==> config.mk <==
export PLATFORM = asap7
export DESIGN_NAME = soda_machine_controller_flat
export DESIGN_NICKNAME = d
export VERILOG_FILES = /design/src/rtl/soda_machine_controller_if.sv /design/src/rtl/soda_machine_controller.sv /design/src/flat_wrapper.sv
export SDC_FILE = /design/constraint.sdc
export NUM_CORES = 1
export LEC_CHECK = 0
export BUFFER_PORTS_ARGS = -buffer_cell BUFx4_ASAP7_75t_R
export CAP_MARGIN = 10
export CORE_MARGIN = 1
export CORE_UTILIZATION = 35
export CORNER = WC
export DETAILED_ROUTE_END_ITERATION = 8
export PLACE_DENSITY_LB_ADDON = 0.15
export SYNTH_ARGS = -nofsm -noshare
export SYNTH_HDL_FRONTEND = slang
export SYNTH_SLANG_ARGS = --single-unit
==> constraint.sdc <==
# times in ps, capacitances in fF
create_clock -name clk -period 510 [get_ports clk]
set_input_delay 102 -clock clk [delete_from_list [all_inputs] [get_ports clk]]
set_output_delay 102 -clock clk [all_outputs]
set_load 3 [all_outputs]
==> src/rtl/soda_machine_controller_if.sv <==
// Handshake bundle between soda_machine_controller (master) and the purchase datapath (slave).
// Buttons and datapath status flow into the controller; enables and display control flow out.
interface soda_machine_controller_if;
   logic       btn_sel;
   logic       btn_done;
   logic       btn_coin;
   logic       btn_cancel;
   logic [7:0] cost_in;
   logic [7:0] total_in;
   logic       cost_add;
   logic       cost;
   logic       coins;
   logic       coins_add;
   logic       c_wrap;
   logic       start_disp;
   logic [2:0] disp_data;
   logic       dispenced;
   logic       dp_clr_n;
   logic       busy;

   modport master (
      input  btn_sel, btn_done, btn_coin, btn_cancel, cost_in, total_in,
      output cost_add, cost, coins, coins_add, c_wrap, start_disp, disp_data,
             dispenced, dp_clr_n, busy
   );

   modport slave (
      output btn_sel, btn_done, btn_coin, btn_cancel, cost_in, total_in,
      input  cost_add, cost, coins, coins_add, c_wrap, start_disp, disp_data,
             dispenced, dp_clr_n, busy
   );
endinterface

==> src/rtl/soda_machine_controller.sv <==
// Moore FSM sequencing the soda machine datapath: cost entry, coin entry, compare, dispense, clear.
// Optional macro COIN_TIMEOUT_EN aborts a purchase after COIN_TIMEOUT idle cycles in WAIT_COIN.
module soda_machine_controller #(
   parameter int unsigned SHOW_CYCLES  = 2,
   parameter int unsigned DISP_HOLD    = 4,
   parameter int unsigned MAX_ITEMS    = 7,
   parameter int unsigned COIN_TIMEOUT = 40
) (
   input logic                       clk,
   input logic                       nrst,
   soda_machine_controller_if.master sm
);
   typedef enum logic [3:0] {
      S_IDLE, S_ADD, S_ENTRY, S_LATCH, S_SHOW_COST, S_WAIT_COIN, S_COIN_LAT,
      S_COIN_ADD, S_SHOW_COIN, S_SHOW_TOT, S_CHECK, S_DISPENSE, S_CLEAR
   } state_t;

   localparam logic [7:0] SHOW_LAST = 8'(SHOW_CYCLES - 1);
   localparam logic [7:0] DISP_LAST = 8'(DISP_HOLD - 1);
   localparam logic [7:0] ITEM_MAX  = 8'(MAX_ITEMS);

   if (SHOW_CYCLES == 0 || SHOW_CYCLES > 256 || DISP_HOLD == 0 || DISP_HOLD > 256 ||
       MAX_ITEMS > 255 || COIN_TIMEOUT == 0 || COIN_TIMEOUT > 256) begin : g_bad_params
      $error("soda_machine_controller: parameter out of 8-bit counter range");
   end

   state_t     state_q, state_d;
   logic [7:0] timer_q, timer_d;
   logic [7:0] item_cnt_q, item_cnt_d;
   logic       cancel, timeout, timer_show_done, timer_disp_done;

   logic       cost_add_q, cost_add_d, cost_q, cost_d, coins_q, coins_d;
   logic       coins_add_q, coins_add_d, c_wrap_q, c_wrap_d, start_disp_q, start_disp_d;
   logic       dispenced_q, dispenced_d, dp_clr_n_q, dp_clr_n_d, busy_q, busy_d;
   logic [2:0] disp_q, disp_d;

`ifdef COIN_TIMEOUT_EN
   localparam logic [7:0] TO_LAST = 8'(COIN_TIMEOUT - 1);
   logic [7:0] to_q, to_d;

   always_comb to_d = (state_q == S_WAIT_COIN && !sm.btn_coin) ? to_q + 8'd1 : '0;

   always_ff @(posedge clk or negedge nrst) begin
      if (!nrst) to_q <= '0;
      else       to_q <= to_d;
   end

   assign timeout = (to_q == TO_LAST);
`else
   assign timeout = 1'b0;
`endif

   assign timer_show_done = (timer_q == SHOW_LAST);
   assign timer_disp_done = (timer_q == DISP_LAST);
   assign cancel = sm.btn_cancel && !(state_q inside {S_IDLE, S_DISPENSE, S_CLEAR});

   always_comb begin
      state_d    = state_q;
      item_cnt_d = item_cnt_q;
      timer_d    = '0;
      case (state_q)
         S_IDLE:      if (sm.btn_sel) state_d = S_ADD;
         S_ADD:       state_d = S_ENTRY;
         S_ENTRY: begin
            if (sm.btn_done)                             state_d = S_LATCH;
            else if (sm.btn_sel && item_cnt_q < ITEM_MAX) state_d = S_ADD;
         end
         S_LATCH:     state_d = S_SHOW_COST;
         S_SHOW_COST: if (timer_show_done) state_d = (sm.cost_in == '0) ? S_CLEAR : S_WAIT_COIN;
         S_WAIT_COIN: begin
            if (sm.btn_coin)  state_d = S_COIN_LAT;
            else if (timeout) state_d = S_CLEAR;
         end
         S_COIN_LAT:  state_d = S_COIN_ADD;
         S_COIN_ADD:  state_d = S_SHOW_COIN;
         S_SHOW_COIN: if (timer_show_done) state_d = S_SHOW_TOT;
         S_SHOW_TOT:  if (timer_show_done) state_d = S_CHECK;
         S_CHECK:     state_d = (sm.total_in >= sm.cost_in) ? S_DISPENSE : S_WAIT_COIN;
         S_DISPENSE:  if (timer_disp_done) state_d = S_CLEAR;
         S_CLEAR:     state_d = S_IDLE;
         default:     state_d = S_IDLE;
      endcase
      if (cancel) state_d = S_CLEAR;

      if (state_d == state_q &&
          state_q inside {S_SHOW_COST, S_SHOW_COIN, S_SHOW_TOT, S_DISPENSE})
         timer_d = timer_q + 8'd1;
      if (state_d == S_ADD)   item_cnt_d = item_cnt_q + 8'd1;
      if (state_d == S_CLEAR) item_cnt_d = '0;
   end

   // Outputs decode the next state so they appear registered in the cycle the state is entered.
   always_comb begin
      cost_add_d  = (state_d == S_ADD);
      cost_d      = (state_d == S_LATCH);
      coins_d     = (state_d == S_COIN_LAT);
      coins_add_d = (state_d == S_COIN_ADD);
      dispenced_d = (state_d == S_DISPENSE);
      dp_clr_n_d  = (state_d != S_CLEAR);
      busy_d      = (state_d != S_IDLE);
      c_wrap_d    = 1'b0;
      if (state_d == S_DISPENSE)
         c_wrap_d = (state_q == S_CHECK) ? (sm.total_in > sm.cost_in) : c_wrap_q;
      // Non-display states keep the last screen so the OLED is not refreshed needlessly.
      disp_d = disp_q;
      case (state_d)
         S_IDLE:      disp_d = 3'b000;
         S_SHOW_COST: disp_d = 3'b010;
         S_SHOW_COIN: disp_d = 3'b011;
         S_SHOW_TOT:  disp_d = 3'b100;
         S_DISPENSE:  disp_d = 3'b101;
         S_CLEAR:     disp_d = 3'b110;
         default:     disp_d = disp_q;
      endcase
      start_disp_d = (disp_d != disp_q);
   end

   always_ff @(posedge clk or negedge nrst) begin
      if (!nrst) begin
         state_q      <= S_IDLE;
         timer_q      <= '0;
         item_cnt_q   <= '0;
         cost_add_q   <= 1'b0;
         cost_q       <= 1'b0;
         coins_q      <= 1'b0;
         coins_add_q  <= 1'b0;
         c_wrap_q     <= 1'b0;
         start_disp_q <= 1'b0;
         disp_q       <= '0;
         dispenced_q  <= 1'b0;
         dp_clr_n_q   <= 1'b1;
         busy_q       <= 1'b0;
      end else begin
         state_q      <= state_d;
         timer_q      <= timer_d;
         item_cnt_q   <= item_cnt_d;
         cost_add_q   <= cost_add_d;
         cost_q       <= cost_d;
         coins_q      <= coins_d;
         coins_add_q  <= coins_add_d;
         c_wrap_q     <= c_wrap_d;
         start_disp_q <= start_disp_d;
         disp_q       <= disp_d;
         dispenced_q  <= dispenced_d;
         dp_clr_n_q   <= dp_clr_n_d;
         busy_q       <= busy_d;
      end
   end

   assign sm.cost_add   = cost_add_q;
   assign sm.cost       = cost_q;
   assign sm.coins      = coins_q;
   assign sm.coins_add  = coins_add_q;
   assign sm.c_wrap     = c_wrap_q;
   assign sm.start_disp = start_disp_q;
   assign sm.disp_data  = disp_q;
   assign sm.dispenced  = dispenced_q;
   assign sm.dp_clr_n   = dp_clr_n_q;
   assign sm.busy       = busy_q;
endmodule

==> src/flat_wrapper.sv <==
// flat-port wrapper written by rule: the top's interface ports become plain ports
module soda_machine_controller_flat 
#(
   parameter int unsigned SHOW_CYCLES  = 2,
   parameter int unsigned DISP_HOLD    = 4,
   parameter int unsigned MAX_ITEMS    = 7,
   parameter int unsigned COIN_TIMEOUT = 40
)
  (clk, nrst, sm_btn_sel, sm_btn_done, sm_btn_coin, sm_btn_cancel, sm_cost_in, sm_total_in, sm_cost_add, sm_cost, sm_coins, sm_coins_add, sm_c_wrap, sm_start_disp, sm_disp_data, sm_dispenced, sm_dp_clr_n, sm_busy);
  soda_machine_controller_if sm_i ();
  input logic clk;
  input logic nrst;
  input wire logic [$bits(sm_i.btn_sel)-1:0] sm_btn_sel;
  input wire logic [$bits(sm_i.btn_done)-1:0] sm_btn_done;
  input wire logic [$bits(sm_i.btn_coin)-1:0] sm_btn_coin;
  input wire logic [$bits(sm_i.btn_cancel)-1:0] sm_btn_cancel;
  input wire logic [$bits(sm_i.cost_in)-1:0] sm_cost_in;
  input wire logic [$bits(sm_i.total_in)-1:0] sm_total_in;
  output wire logic [$bits(sm_i.cost_add)-1:0] sm_cost_add;
  output wire logic [$bits(sm_i.cost)-1:0] sm_cost;
  output wire logic [$bits(sm_i.coins)-1:0] sm_coins;
  output wire logic [$bits(sm_i.coins_add)-1:0] sm_coins_add;
  output wire logic [$bits(sm_i.c_wrap)-1:0] sm_c_wrap;
  output wire logic [$bits(sm_i.start_disp)-1:0] sm_start_disp;
  output wire logic [$bits(sm_i.disp_data)-1:0] sm_disp_data;
  output wire logic [$bits(sm_i.dispenced)-1:0] sm_dispenced;
  output wire logic [$bits(sm_i.dp_clr_n)-1:0] sm_dp_clr_n;
  output wire logic [$bits(sm_i.busy)-1:0] sm_busy;
  assign sm_i.btn_sel = sm_btn_sel;
  assign sm_i.btn_done = sm_btn_done;
  assign sm_i.btn_coin = sm_btn_coin;
  assign sm_i.btn_cancel = sm_btn_cancel;
  assign sm_i.cost_in = sm_cost_in;
  assign sm_i.total_in = sm_total_in;
  assign sm_cost_add = sm_i.cost_add;
  assign sm_cost = sm_i.cost;
  assign sm_coins = sm_i.coins;
  assign sm_coins_add = sm_i.coins_add;
  assign sm_c_wrap = sm_i.c_wrap;
  assign sm_start_disp = sm_i.start_disp;
  assign sm_disp_data = sm_i.disp_data;
  assign sm_dispenced = sm_i.dispenced;
  assign sm_dp_clr_n = sm_i.dp_clr_n;
  assign sm_busy = sm_i.busy;
  soda_machine_controller #(.SHOW_CYCLES(SHOW_CYCLES), .DISP_HOLD(DISP_HOLD), .MAX_ITEMS(MAX_ITEMS), .COIN_TIMEOUT(COIN_TIMEOUT)) u_core (.clk(clk), .nrst(nrst), .sm(sm_i));
endmodule
## Word level (Yosys, flattened, before mapping)

Index checks and enable logic that the tools add are counted.

| cells by class | value |
|---|---|
| add/subtract/negate cells | 2 |
| $lt $le $gt $ge | 3 |
| equality and inequality tests | 27 |
| mux-type cells | 18 |
| reductions and logical operators | 11 |

Operator list:

| kind | number |
|---|---|
| 4-bit case mux with 12 select lines | 1 |
| 4-bit 2-to-1 mux | 11 |
| 4-bit == test (second input constant) | 9 |
| 4-bit by 3-bit == test with 1-bit output (second input constant) | 7 |
| 8-bit 2-to-1 mux | 3 |
| 3-bit case mux with 6 select lines | 1 |
| 8-bit by 1-bit adder with 8-bit output (second input constant) | 2 |
| 4-bit by 2-bit == test with 1-bit output (second input constant) | 3 |
| 4-bit by 1-bit == test with 1-bit output (second input constant) | 2 |
| 8-bit by 1-bit == test with 1-bit output (second input constant) | 1 |
| 8-bit by 2-bit == test with 1-bit output (second input constant) | 1 |
| 8-bit >= comparator | 1 |
| 8-bit > comparator | 1 |
| 4-bit logical NOT | 2 |
| 8-bit logical NOT | 1 |
| 8-bit by 3-bit less-than comparator with 1-bit output (second input constant) | 1 |
| 4-bit nonzero test | 2 |
| 4-bit == test | 1 |
| 4-bit != test (second input constant) | 1 |
| 1-bit logical AND | 3 |
| 3-bit != test | 1 |
| 3-bit nonzero test | 1 |
| 1-bit 2-to-1 mux | 2 |
| 2-bit != test (second input constant) | 1 |
| other kinds (2) | 2 |

| storage, ports and cells | value |
|---|---|
| flip-flop bits (word level) | 32 |
| output and inout bits | 12 |
| logic and storage cells | 74 |

## Logic depth before layout (Yosys ltp)

Gate-level depths: netlist (run 1).

| depth | value |
|---|---|
| word-level depth | 9 |
| gate-level depth with buffers | 12 |

## Worst setup path before layout (run 1)

No wires, ideal clock.

| path | value |
|---|---|
| kind | register to register |
| start point | register u_core.state_q[0] |
| end point | register u_core.timer_q[2] |
| setup time | 35.0 ps |
| arrival | 539.5 ps |
| slack | -64.5 ps |
| stages on the path, launching flop included | 11 |
| path buffers | 2 |
| cells stage by stage | DFFASRHQNx1 -> BUFx12f -> NOR2x2 -> OR2x2 -> AO222x2 -> AO21x1 -> OR3x2 -> BUFx6f -> OA33x2 -> NOR2x2 -> AND3x2 |

| between the ends | value |
|---|---|
| cells in the longest elaborated chain, start to end | 8 |
| elaborated cells between the ends (all ways) | 30 |
| classes of those cells | eq/ne (13); mux (11); reduce/logical (6) |

RTL lines:

| what | RTL line | source |
|---|---|---|
| start, declared | soda_machine_controller.sv:27 | `state_t state_q, state_d;` |
| start signal, assigned | soda_machine_controller.sv:134 | `state_q <= state_d;` |
| branches (longest 4 deep; another with 4-bit case mux with 12 select lines) | n/a |  |
| 4-bit 2-to-1 mux * | soda_machine_controller.sv:83 | `if (cancel) state_d = S_CLEAR;` |
| via u_core.state_d[3] | soda_machine_controller.sv:27 |  |
| 4-bit == test * | soda_machine_controller.sv:85 | `if (state_d == state_q &&` |
| 1-bit logical AND * | soda_machine_controller.sv:86 | `state_q inside {S_SHOW_COST, S_SHOW_COIN, S_SHOW_TOT, S_DISPENSE})` |
| 8-bit 2-to-1 mux * | soda_machine_controller.sv:85 |  |
| via u_core.timer_d[2] | soda_machine_controller.sv:28 | `logic [7:0] timer_q, timer_d;` |
| end signal, assigned | soda_machine_controller.sv:135 | `timer_q <= timer_d;` |
| end, declared | soda_machine_controller.sv:28 |  |

Mark *: on every way through the listed nets, which the timed path passes.
A chain may end at the register's enable or synchronous reset.

## Final worst setup path (run 1)

| path | value |
|---|---|
| start point | register u_core.state_q[0] |
| end point | register u_core.item_cnt_q[7] |

| between the ends | value |
|---|---|
| cells in the longest elaborated chain, start to end | 7 |
| elaborated cells between the ends (all ways) | 30 |
| classes of those cells | eq/ne (14); mux (11); reduce/logical (5) |

RTL lines:

| what | RTL line | source |
|---|---|---|
| branches (longest 4 deep; another with 4-bit case mux with 12 select lines) | n/a |  |
| 4-bit 2-to-1 mux * | soda_machine_controller.sv:83 |  |
| 4-bit by 1-bit == test with 1-bit output * | n/a |  |
| via u_core.cost_add_d | soda_machine_controller.sv:32 | `logic cost_add_q, cost_add_d, cost_q, cost_d, coins_q, coins_d;` |
| 2-bit nonzero test (no source line) * | n/a |  |
| end signal, assigned | soda_machine_controller.sv:136 | `item_cnt_q <= item_cnt_d;` |
| end, declared | soda_machine_controller.sv:29 | `logic [7:0] item_cnt_q, item_cnt_d;` |

Marks and branches as above.

==> results of run 1 <==
worst max-delay path, cell delays in order, from the launching register on:
cell and delay (ps):
DFFASRHQNx1 103, BUFx6f 41, BUFx12f 29, OR3x1 44
AO21x1 35, OA31x2 42, AO22x2 49, INVx3 20
AND3x1 42, BUFx6f 35, NAND2x2 22, INVx4 17
AO221x2 41
state kept, by name (all words and copies together), names as in the netlist, 3 cells and up:
signal / count
u_core.state_q: 4
u_core.item_cnt_q: 8
u_core.timer_q: 8
u_core.sm.disp_data: 3
area by class of cell:
| type | count | area, um^2 |
|---|---|---|
| timing repair buffer | 138 | 12.48 |
| fill | 591 | 52.98 |
| inverter | 45 | 2.304 |
| tie | 32 | 1.400 |
| clock buffer | 7 | 0.7144 |
| multi-input combinational | 180 | 21.52 |
| tap | 76 | 2.216 |
| clock inverter | 1 | 0.07290 |
| sequential | 32 | 12.13 |
path summary, 6_finish.rpt:
path	slack, ps	to
max	-41	u_core.item_cnt_q[7]
min	34	u_core.item_cnt_q[1]
max reg2reg	-41	u_core.item_cnt_q[7]
min reg2reg	100	u_core.sm.c_wrap
max in group asynchronous	404	u_core.sm.dp_clr_n
min in group clk	100	u_core.sm.c_wrap
routing by layer:
layer | global-route usage [%] | wire length, um | vias up
M2 | 14.24 | 308 | 1598
M1 | - | - | 1230
M5 | 2.244 | 27 | 0
M4 | 1.852 | 43 | 20
M7 | 0 | 0 | -
M6 | 0 | 0 | 0
M3 | 12.73 | 365 | 85
power groups by stage:
stage | Sequential, mW | Clock, mW | Combinational [mW]
floorplan | 0.0696 | 0 | 0.242
global placement | 0.0692 | 0 | 0.333
detailed placement | 0.0691 | 0 | 0.334
CTS | 0.0678 | 0.0397 | 0.352
global route | 0.0686 | 0.0416 | 0.375
finish | 0.0677 | 0.0389 | 0.360
cell usage in the layout (no fill, tap or decap), types with 9 or more instances in the layout:
master | netlist | routed
AND2x2 | 14 | 13
BUFx6f | 6 | 14
NAND2x1 | 17 | 16
TIEHIx1 | 1 | 32
BUFx4 | 0 | 33
AND3x1 | 13 | 10
AO21x1 | 16 | 16
NOR2x1 | 9 | 9
BUFx3 | 1 | 14
OR3x1 | 11 | 11
BUFx2 | 3 | 80
INVx1 | 41 | 39
DFFASRHQNx1 | 32 | 32
OA211x2 | 9 | 9
repair_timing:
action | 4_1_cts | 5_1_grt
setup endpoints to repair | 27 | 28
setup buffers | 7 | 6
gates resized for setup | 17 | 6
pin swaps | 19 | 1
logic make-up after synthesis:
logic type,Yosys count,synth area share [%]
compound gates,67,24.14
buf+inv,60,11.78
other cells,1,0.1166
simple gates,100,26.13
xor+xnor,12,5.132
fa+ha+maj,1,0.3499
flops,32,32.35
==> flow_summary.ini, run 1 <==
[power_and_ir_drop]
switching_share_pct = 41.38
cellLeakagePower_nw = 648.9
max-vdd-ir-drop_uv = 4625
p_per_area_nw_per_um2 = 8823
intPower_mw = 0.2726
seq_power_share_pct = 14.5
p_comb_share_pct = 77.1
pwr-share-clk_pct = 8.4
p_total_mw = 0.4662
p_switching_mw = 0.1929

[setup_path]
critical_path_class = flop to flop
crit_required_ps = 561
crit_fanout = 8
reg2reg_from = u_core.state_q[0]
crit_start = u_core.state_q[0]
endpoint_kind = flop
start_kind = flop
cp.arrival_ps = 602
rr_worst_depth = 12

[detailed_routing]
ant_nets = 0
drc_errors = 0
first_pass_iters = 4
wirelength_um = 744
drt_iter0_markers = 47
routed_via_density = 5.740
via_count = 2933
wl_per_cell_um = 1.456

[job]
cap_violations = 0

[timing]
hold_violations = 0
fin_crit_ps = 551.3
setup_viol = 24
finalSetupTns_ps = -677.3
worst_pin_slew_ps = 115.1
rsz0062_at_grt = yes
drv_slew = 0
relSlewSlack_pct = 64.04
skew_ps = 9.373
fin_crit_sh_pct = 108.1
clock.fmax_mhz = 1814
hold_slack_ps = 33.54
timing.final.ws_setup_ps = -41.27

[logic_synthesis]
netlist-cell-type-count = 53
synth_most_common_cell = INVx1
avgSynthCellArea_um2 = 0.1374
async_flop_share_pct = 100.0
yosysSeqAreaShare_pct = 32.35
ys_ff_latch = 32
yosys-top-cells-count = 41 x INVx1, 32 x DFFASRHQNx1, 17 x NAND2x1
synth_area_leaders = DFFASRHQNx1 32%, INVx1 4.8%, NAND2x1 4.0%
yosysWarningCount = 1
synth_flop_cell = DFFASRHQNx1
synth_top_area_share_pct = 32.35
yosysTopAreaCell = DFFASRHQNx1
syn_inst = 273
netlist_area_um2 = 37.50

[floorplanning]
ios = 34
die_area_um2 = 152.5
core_um2 = 105.8
rows = 38
fp.dieH_um = 12.35
chipWidth_um = 12.35
start_util_pct = 35.44

[finish]
area_delta_synth_final_pct = 40.90
diodes = 0
final_cells = 511
design_area_um2 = 52.84
nNetsFinal = 456
drive_gt1_share_pct = 55.17
final_util_pct = 49.93

[cts]
cts_buffers = 5
clk_pin_slew_ps = 52
cts_hold_buf = 0
cts_root_buf = BUFx2
clock_sinks = 32
clockBufferDepth = 2
clk_latency_ps = 79
h-tree-depth = 2
cts_tree = built

[hold_path]
hold_class = primary input to asynchronous set/reset pin

[global_routing]
first_global_vias = 2836
overflow = 0
track_usage_pct = 6.359
grt_pass1_wl_um = 1253
grt_max_degree = 33

[placement]
hpwl_um = 613.5
placedCellCount = 490
place_ws_ps = -63.43
place_congestion = 0.5134
port_buffers = 33
dpl-instance-area_um2 = 50.13

[status]
outcome = finished, violations left
violations = setup timing
Power figures use the tool's default switching activity.
==> inputs of run 2 (changes only) <==
- RECOVER_POWER: default -> 50
==> flow_summary.ini, run 2 (synthesized netlist as in run 1, its figures left out) <==
[status]
outcome = finished, violations left
violations = setup timing

[timing]
fin_crit_ps = 551.3
worst_pin_slew_ps = 212.5
relSlewSlack_pct = 33.58
clock.fmax_mhz = 1814
fin_crit_sh_pct = 108.1
setup_viol = 24
hold_slack_ps = 53.75
finalSetupTns_ps = -677.3
drv_slew = 0
timing.final.ws_setup_ps = -41.27
hold_violations = 0
skew_ps = 9.373
rsz0062_at_grt = yes

[detailed_routing]
wl_per_cell_um = 1.456
drt_iter0_markers = 47
ant_nets = 0
wirelength_um = 744
via_count = 2933
drc_errors = 0
first_pass_iters = 4
routed_via_density = 5.740

[placement]
port_buffers = 33
place_congestion = 0.5134
hpwl_um = 613.5
dpl-instance-area_um2 = 50.13

[global_routing]
first_global_vias = 2836
overflow = 0
grt_pass1_wl_um = 1253
track_usage_pct = 6.359
grt_max_degree = 33

[power_and_ir_drop]
max-vdd-ir-drop_uv = 4625
p_per_area_nw_per_um2 = 8827
cellLeakagePower_nw = 648.2
p_total_mw = 0.4661

[cts]
cts_buffers = 5
clk_pin_slew_ps = 52
clockBufferDepth = 2
cts_tree = built
clk_latency_ps = 79
h-tree-depth = 2
clock_sinks = 32
cts_root_buf = BUFx2

[finish]
seq_area_um2 = 12.13
final_cell_mix = 81 x BUFx2, 39 x INVx1, 32 x BUFx4, 32 x DFFASRHQNx1, 32 x TIEHIx1
area_delta_synth_final_pct = 40.82
drive_gt1_share_pct = 55.17
final_common_cell = BUFx2
reg_top3 = u_core.item_cnt_q (8), u_core.timer_q (8), u_core.state_q (4)
nNetsFinal = 456
diodes = 0
design_area_um2 = 52.81
fillers = 592
multiInputGateArea_um2 = 21.52

[floorplanning]
fp.dieH_um = 12.35
ios = 34
chipWidth_um = 12.35
rows = 38
start_util_pct = 35.44
core_um2 = 105.8
die_area_um2 = 152.5

[setup_path]
critical_path_class = flop to flop
cp.arrival_ps = 602
endpoint_kind = flop
start_kind = flop
crit_required_ps = 561
crit_fanout = 8

[job]
cap_violations = 0

[hold_path]
hold_class = primary input to asynchronous set/reset pin
run 2: cell types whose count changed in the layout (fill, tap and decap cells not counted):
cell / before / now
BUFx2: 80 / 81
BUFx4: 33 / 32
run 2: worst paths after layout:
check / startpoint / endpoint / slack [ps] / cells past startpoint
setup reg to reg: u_core.state_q[0] / u_core.item_cnt_q[7] / -41 / 12
max in group asynchronous: nrst / u_core.sm.dp_clr_n / 353 / 1
hold reg to reg: u_core.sm.c_wrap / u_core.sm.c_wrap / 100 / 2
min in group clk: u_core.sm.c_wrap / u_core.sm.c_wrap / 100 / 2
setup / recovery: u_core.state_q[0] / u_core.item_cnt_q[7] / -41 / 12
hold / removal: nrst / u_core.item_cnt_q[1] / 54 / 1
run 2: cell type report:
class,instances,share of cell area [%]
Clock buffer,7,1.353
Timing Repair Buffer,138,23.58
Inverter,45,4.362
Clock inverter,1,0.1380
Multi-Input combinational cell,180,40.75
Tie cell,32,2.650
Sequential cell,32,22.97
Tap cell,76,4.197
run 2: report_power, final:
part	total (mW)	leakage (nW)	switching, mW	internal, mW
sequential	0.0677	64.7	0.00670	0.0610
combinational	0.359	571	0.166	0.193
clock	0.0389	12.4	0.0202	0.0188
run 2: stage by stage:
step / std cells / util [%] / setup slack, ps
after CTS: 505 / 49.38 / -45.17
after detailed placement: 490 / 47.37 / -63.43
final: 511 / 49.90 / -41.27
after floorplan: 304 / - / -62.62
after global placement: 490 / 47.37 / -61.11
after global routing: 511 / 49.90 / -60.08
run 2: what timing repair did:
action / CTS / global route
pin swaps: 19 / 1
gates resized for setup: 17 / 6
endpoints found under the setup margin: 27 / 28
setup buffers: 7 / 6
hold buffers: 0 / 0
run 2: critical path, cell delays in order, from the launching register on:
cell	delay [ps]
DFFASRHQNx1	103
BUFx6f	41
BUFx12f	29
OR3x1	44
AO21x1	35
OA31x2	42
AO22x2	49
INVx3	20
AND3x1	42
BUFx6f	35
NAND2x2	22
INVx4	17
AO221x2	41
run 2: layer usage:
layer	track usage (%)	wire length, um	vias to the layer above
M5	2.244	27	0
M6	0	0	0
M2	14.24	308	1598
M1	-	-	1230
M3	12.73	365	85
M7	0	0	-
M4	1.852	43	20
==> inputs of run 3 (changes only) <==
- CORE_UTILIZATION: 35 -> 53
==> flow_summary.ini, run 3 (synthesized netlist as in run 1, its figures left out) <==
[finish]
final_common_cell = BUFx2
nNetsFinal = 448
fillers = 383
seq_area_um2 = 12.13
final_cell_mix = 74 x BUFx2, 39 x INVx1, 32 x BUFx4, 32 x DFFASRHQNx1, 32 x TIEHIx1
multiInputGateArea_um2 = 21.27
reg_top3 = u_core.item_cnt_q (8), u_core.timer_q (8), u_core.state_q (4)
drive_gt1_share_pct = 53.63
area_delta_synth_final_pct = 36.12
final_util_pct = 75.29
diodes = 0

[timing]
skew_ps = 8.545
rsz0062_at_grt = yes
setup_viol = 24
clock.fmax_mhz = 1801
relSlewSlack_pct = 31.09
hold_violations = 0
worst_pin_slew_ps = 220.5
drv_slew = 0
timing.final.ws_setup_ps = -45.31
hold_slack_ps = 58.68
fin_crit_ps = 555.3
fin_crit_sh_pct = 108.9

[setup_path]
rr_endpoint = u_core.sm.start_disp
rr_worst_depth = 11
path_buf_inv = 4
crit_path_top_delay_cell = DFFASRHQNx1
start_kind = flop
crit_required_ps = 560
crit_start = u_core.state_q[3]
path_cells = BUFx6f > INVx8 > AND5x2 > AOI21x1 > OA33x2 > AO22x2 > INVx3 > BUFx6f > AND5x1 > AO32x1 > AO211x2
crit_path_max_incr_delay_ps = 106
crit_fanout = 6
cp_top_family = compound AO/OA/AOI/OAI gates
cp.arrival_ps = 605
rrSetupSlack_ps = -45
crit_path_frequent_cell = BUFx6f
critical_path_class = flop to flop
endpoint_kind = flop
reg2reg_from = u_core.state_q[3]

[global_routing]
grt_max_degree = 33
track_usage_pct = 8.413
overflow = 0
first_global_vias = 2869
grt_pass1_wl_um = 1208

[job]
cap_violations = 0

[hold_path]
hold_class = primary input to asynchronous set/reset pin

[detailed_routing]
drt_iter0_markers = 43
first_pass_iters = 3
routed_via_density = 6.088
drc_errors = 0
wl_per_cell_um = 1.472
ant_nets = 0
via_count = 2965
wirelength_um = 717

[power_and_ir_drop]
p_per_area_nw_per_um2 = 8994
max-vdd-ir-drop_uv = 3500
cellLeakagePower_nw = 621.8

[floorplanning]
fp.dieH_um = 10.41
chipWidth_um = 10.41
rows = 30
core_um2 = 67.80
die_area_um2 = 108.4
start_util_pct = 55.31
ios = 34

[cts]
clockBufferDepth = 2
cts_root_buf = BUFx2
clk_pin_slew_ps = 55
clk_latency_ps = 78
cts_hold_buf = 0
cts_tree = built
h-tree-depth = 2
cts_buffers = 5
clock_sinks = 32

[placement]
port_buffers = 33
place_congestion = 0.5602
hpwl_um = 590.4

[status]
outcome = finished, violations left
violations = setup timing
## run 3: cell types whose count changed in the layout (fill, tap and decap cells not counted), sizes merged
cell | before | now
BUF | 145 | 136
INV | 46 | 47
## run 3: layout make-up
cell class              count  area share (%)
clock buffers               6           1.114
clock inverters             2          0.3142
inverters                  45           4.484
multi-input cells         180           41.67
flip-flops and latches     32           23.76
well taps                  60           3.428
tie cells                  32           2.742
repair buffers            130           22.48
## run 3: metal layers
layer | routed length (um) | global-route usage (%)
M2 | 264 | 18.31
M3 | 368 | 17.90
M4 | 58 | 1.774
M5 | 26 | 2.844
M6 | 0 | 0
M7 | 0 | 0
## run 3: worst max-delay path by stage
stage | end | slack [ps] | depth (start not counted)
floorplan | u_core.timer_q[2] | -63 | 10
global placement | u_core.sm.start_disp | -55 | 10
detailed placement | u_core.sm.start_disp | -59 | 10
CTS | u_core.sm.start_disp | -45 | 10
global route | u_core.sm.start_disp | -60 | 10
finish | u_core.sm.start_disp | -45 | 11
## run 3: worst register-to-register path: cells and delay by family, from the launching register on
family                 cells  stage delay, ps
AND/OR/NAND/NOR            2             119
flip-flops                 1             106
AO/OA/AOI/OAI              5             197
buffers and inverters      4             106
## run 3: metrics by stage
| step | total power [mW] | instance area [um^2] | TNS, ps | worst slack (ps) | instances |
|---|---|---|---|---|---|
| global route | 0.4755 | 51.04 | -953.1 | -59.58 | 487 |
| global placement | 0.3924 | 49.21 | -1082 | -54.85 | 471 |
| finish | 0.4591 | 51.04 | -650.1 | -45.31 | 487 |
| CTS | 0.4520 | 50.81 | -620.9 | -45.22 | 486 |
| detailed placement | 0.3956 | 49.21 | -1185 | -59.28 | 471 |
| floorplan | 0.3113 | 39.02 | -902.9 | -62.62 | 304 |
## run 3: repair_timing
action / 4_1_cts / 5_1_grt
setup buffers: 7 / 1
endpoints found under the setup margin: 28 / 29
gates cloned: 0 / 0
gates resized for setup: 8 / 7
pin swaps: 16 / 6
endpoints found under the hold margin: 0 / 0
## run 3: report_power, final
group	leakage (nW)	internal (mW)	total (mW)	switching, mW
Sequential	64.7	0.0609	0.0679	0.00690
Clock	11.4	0.0158	0.0376	0.0218
Combinational	546	0.190	0.354	0.163
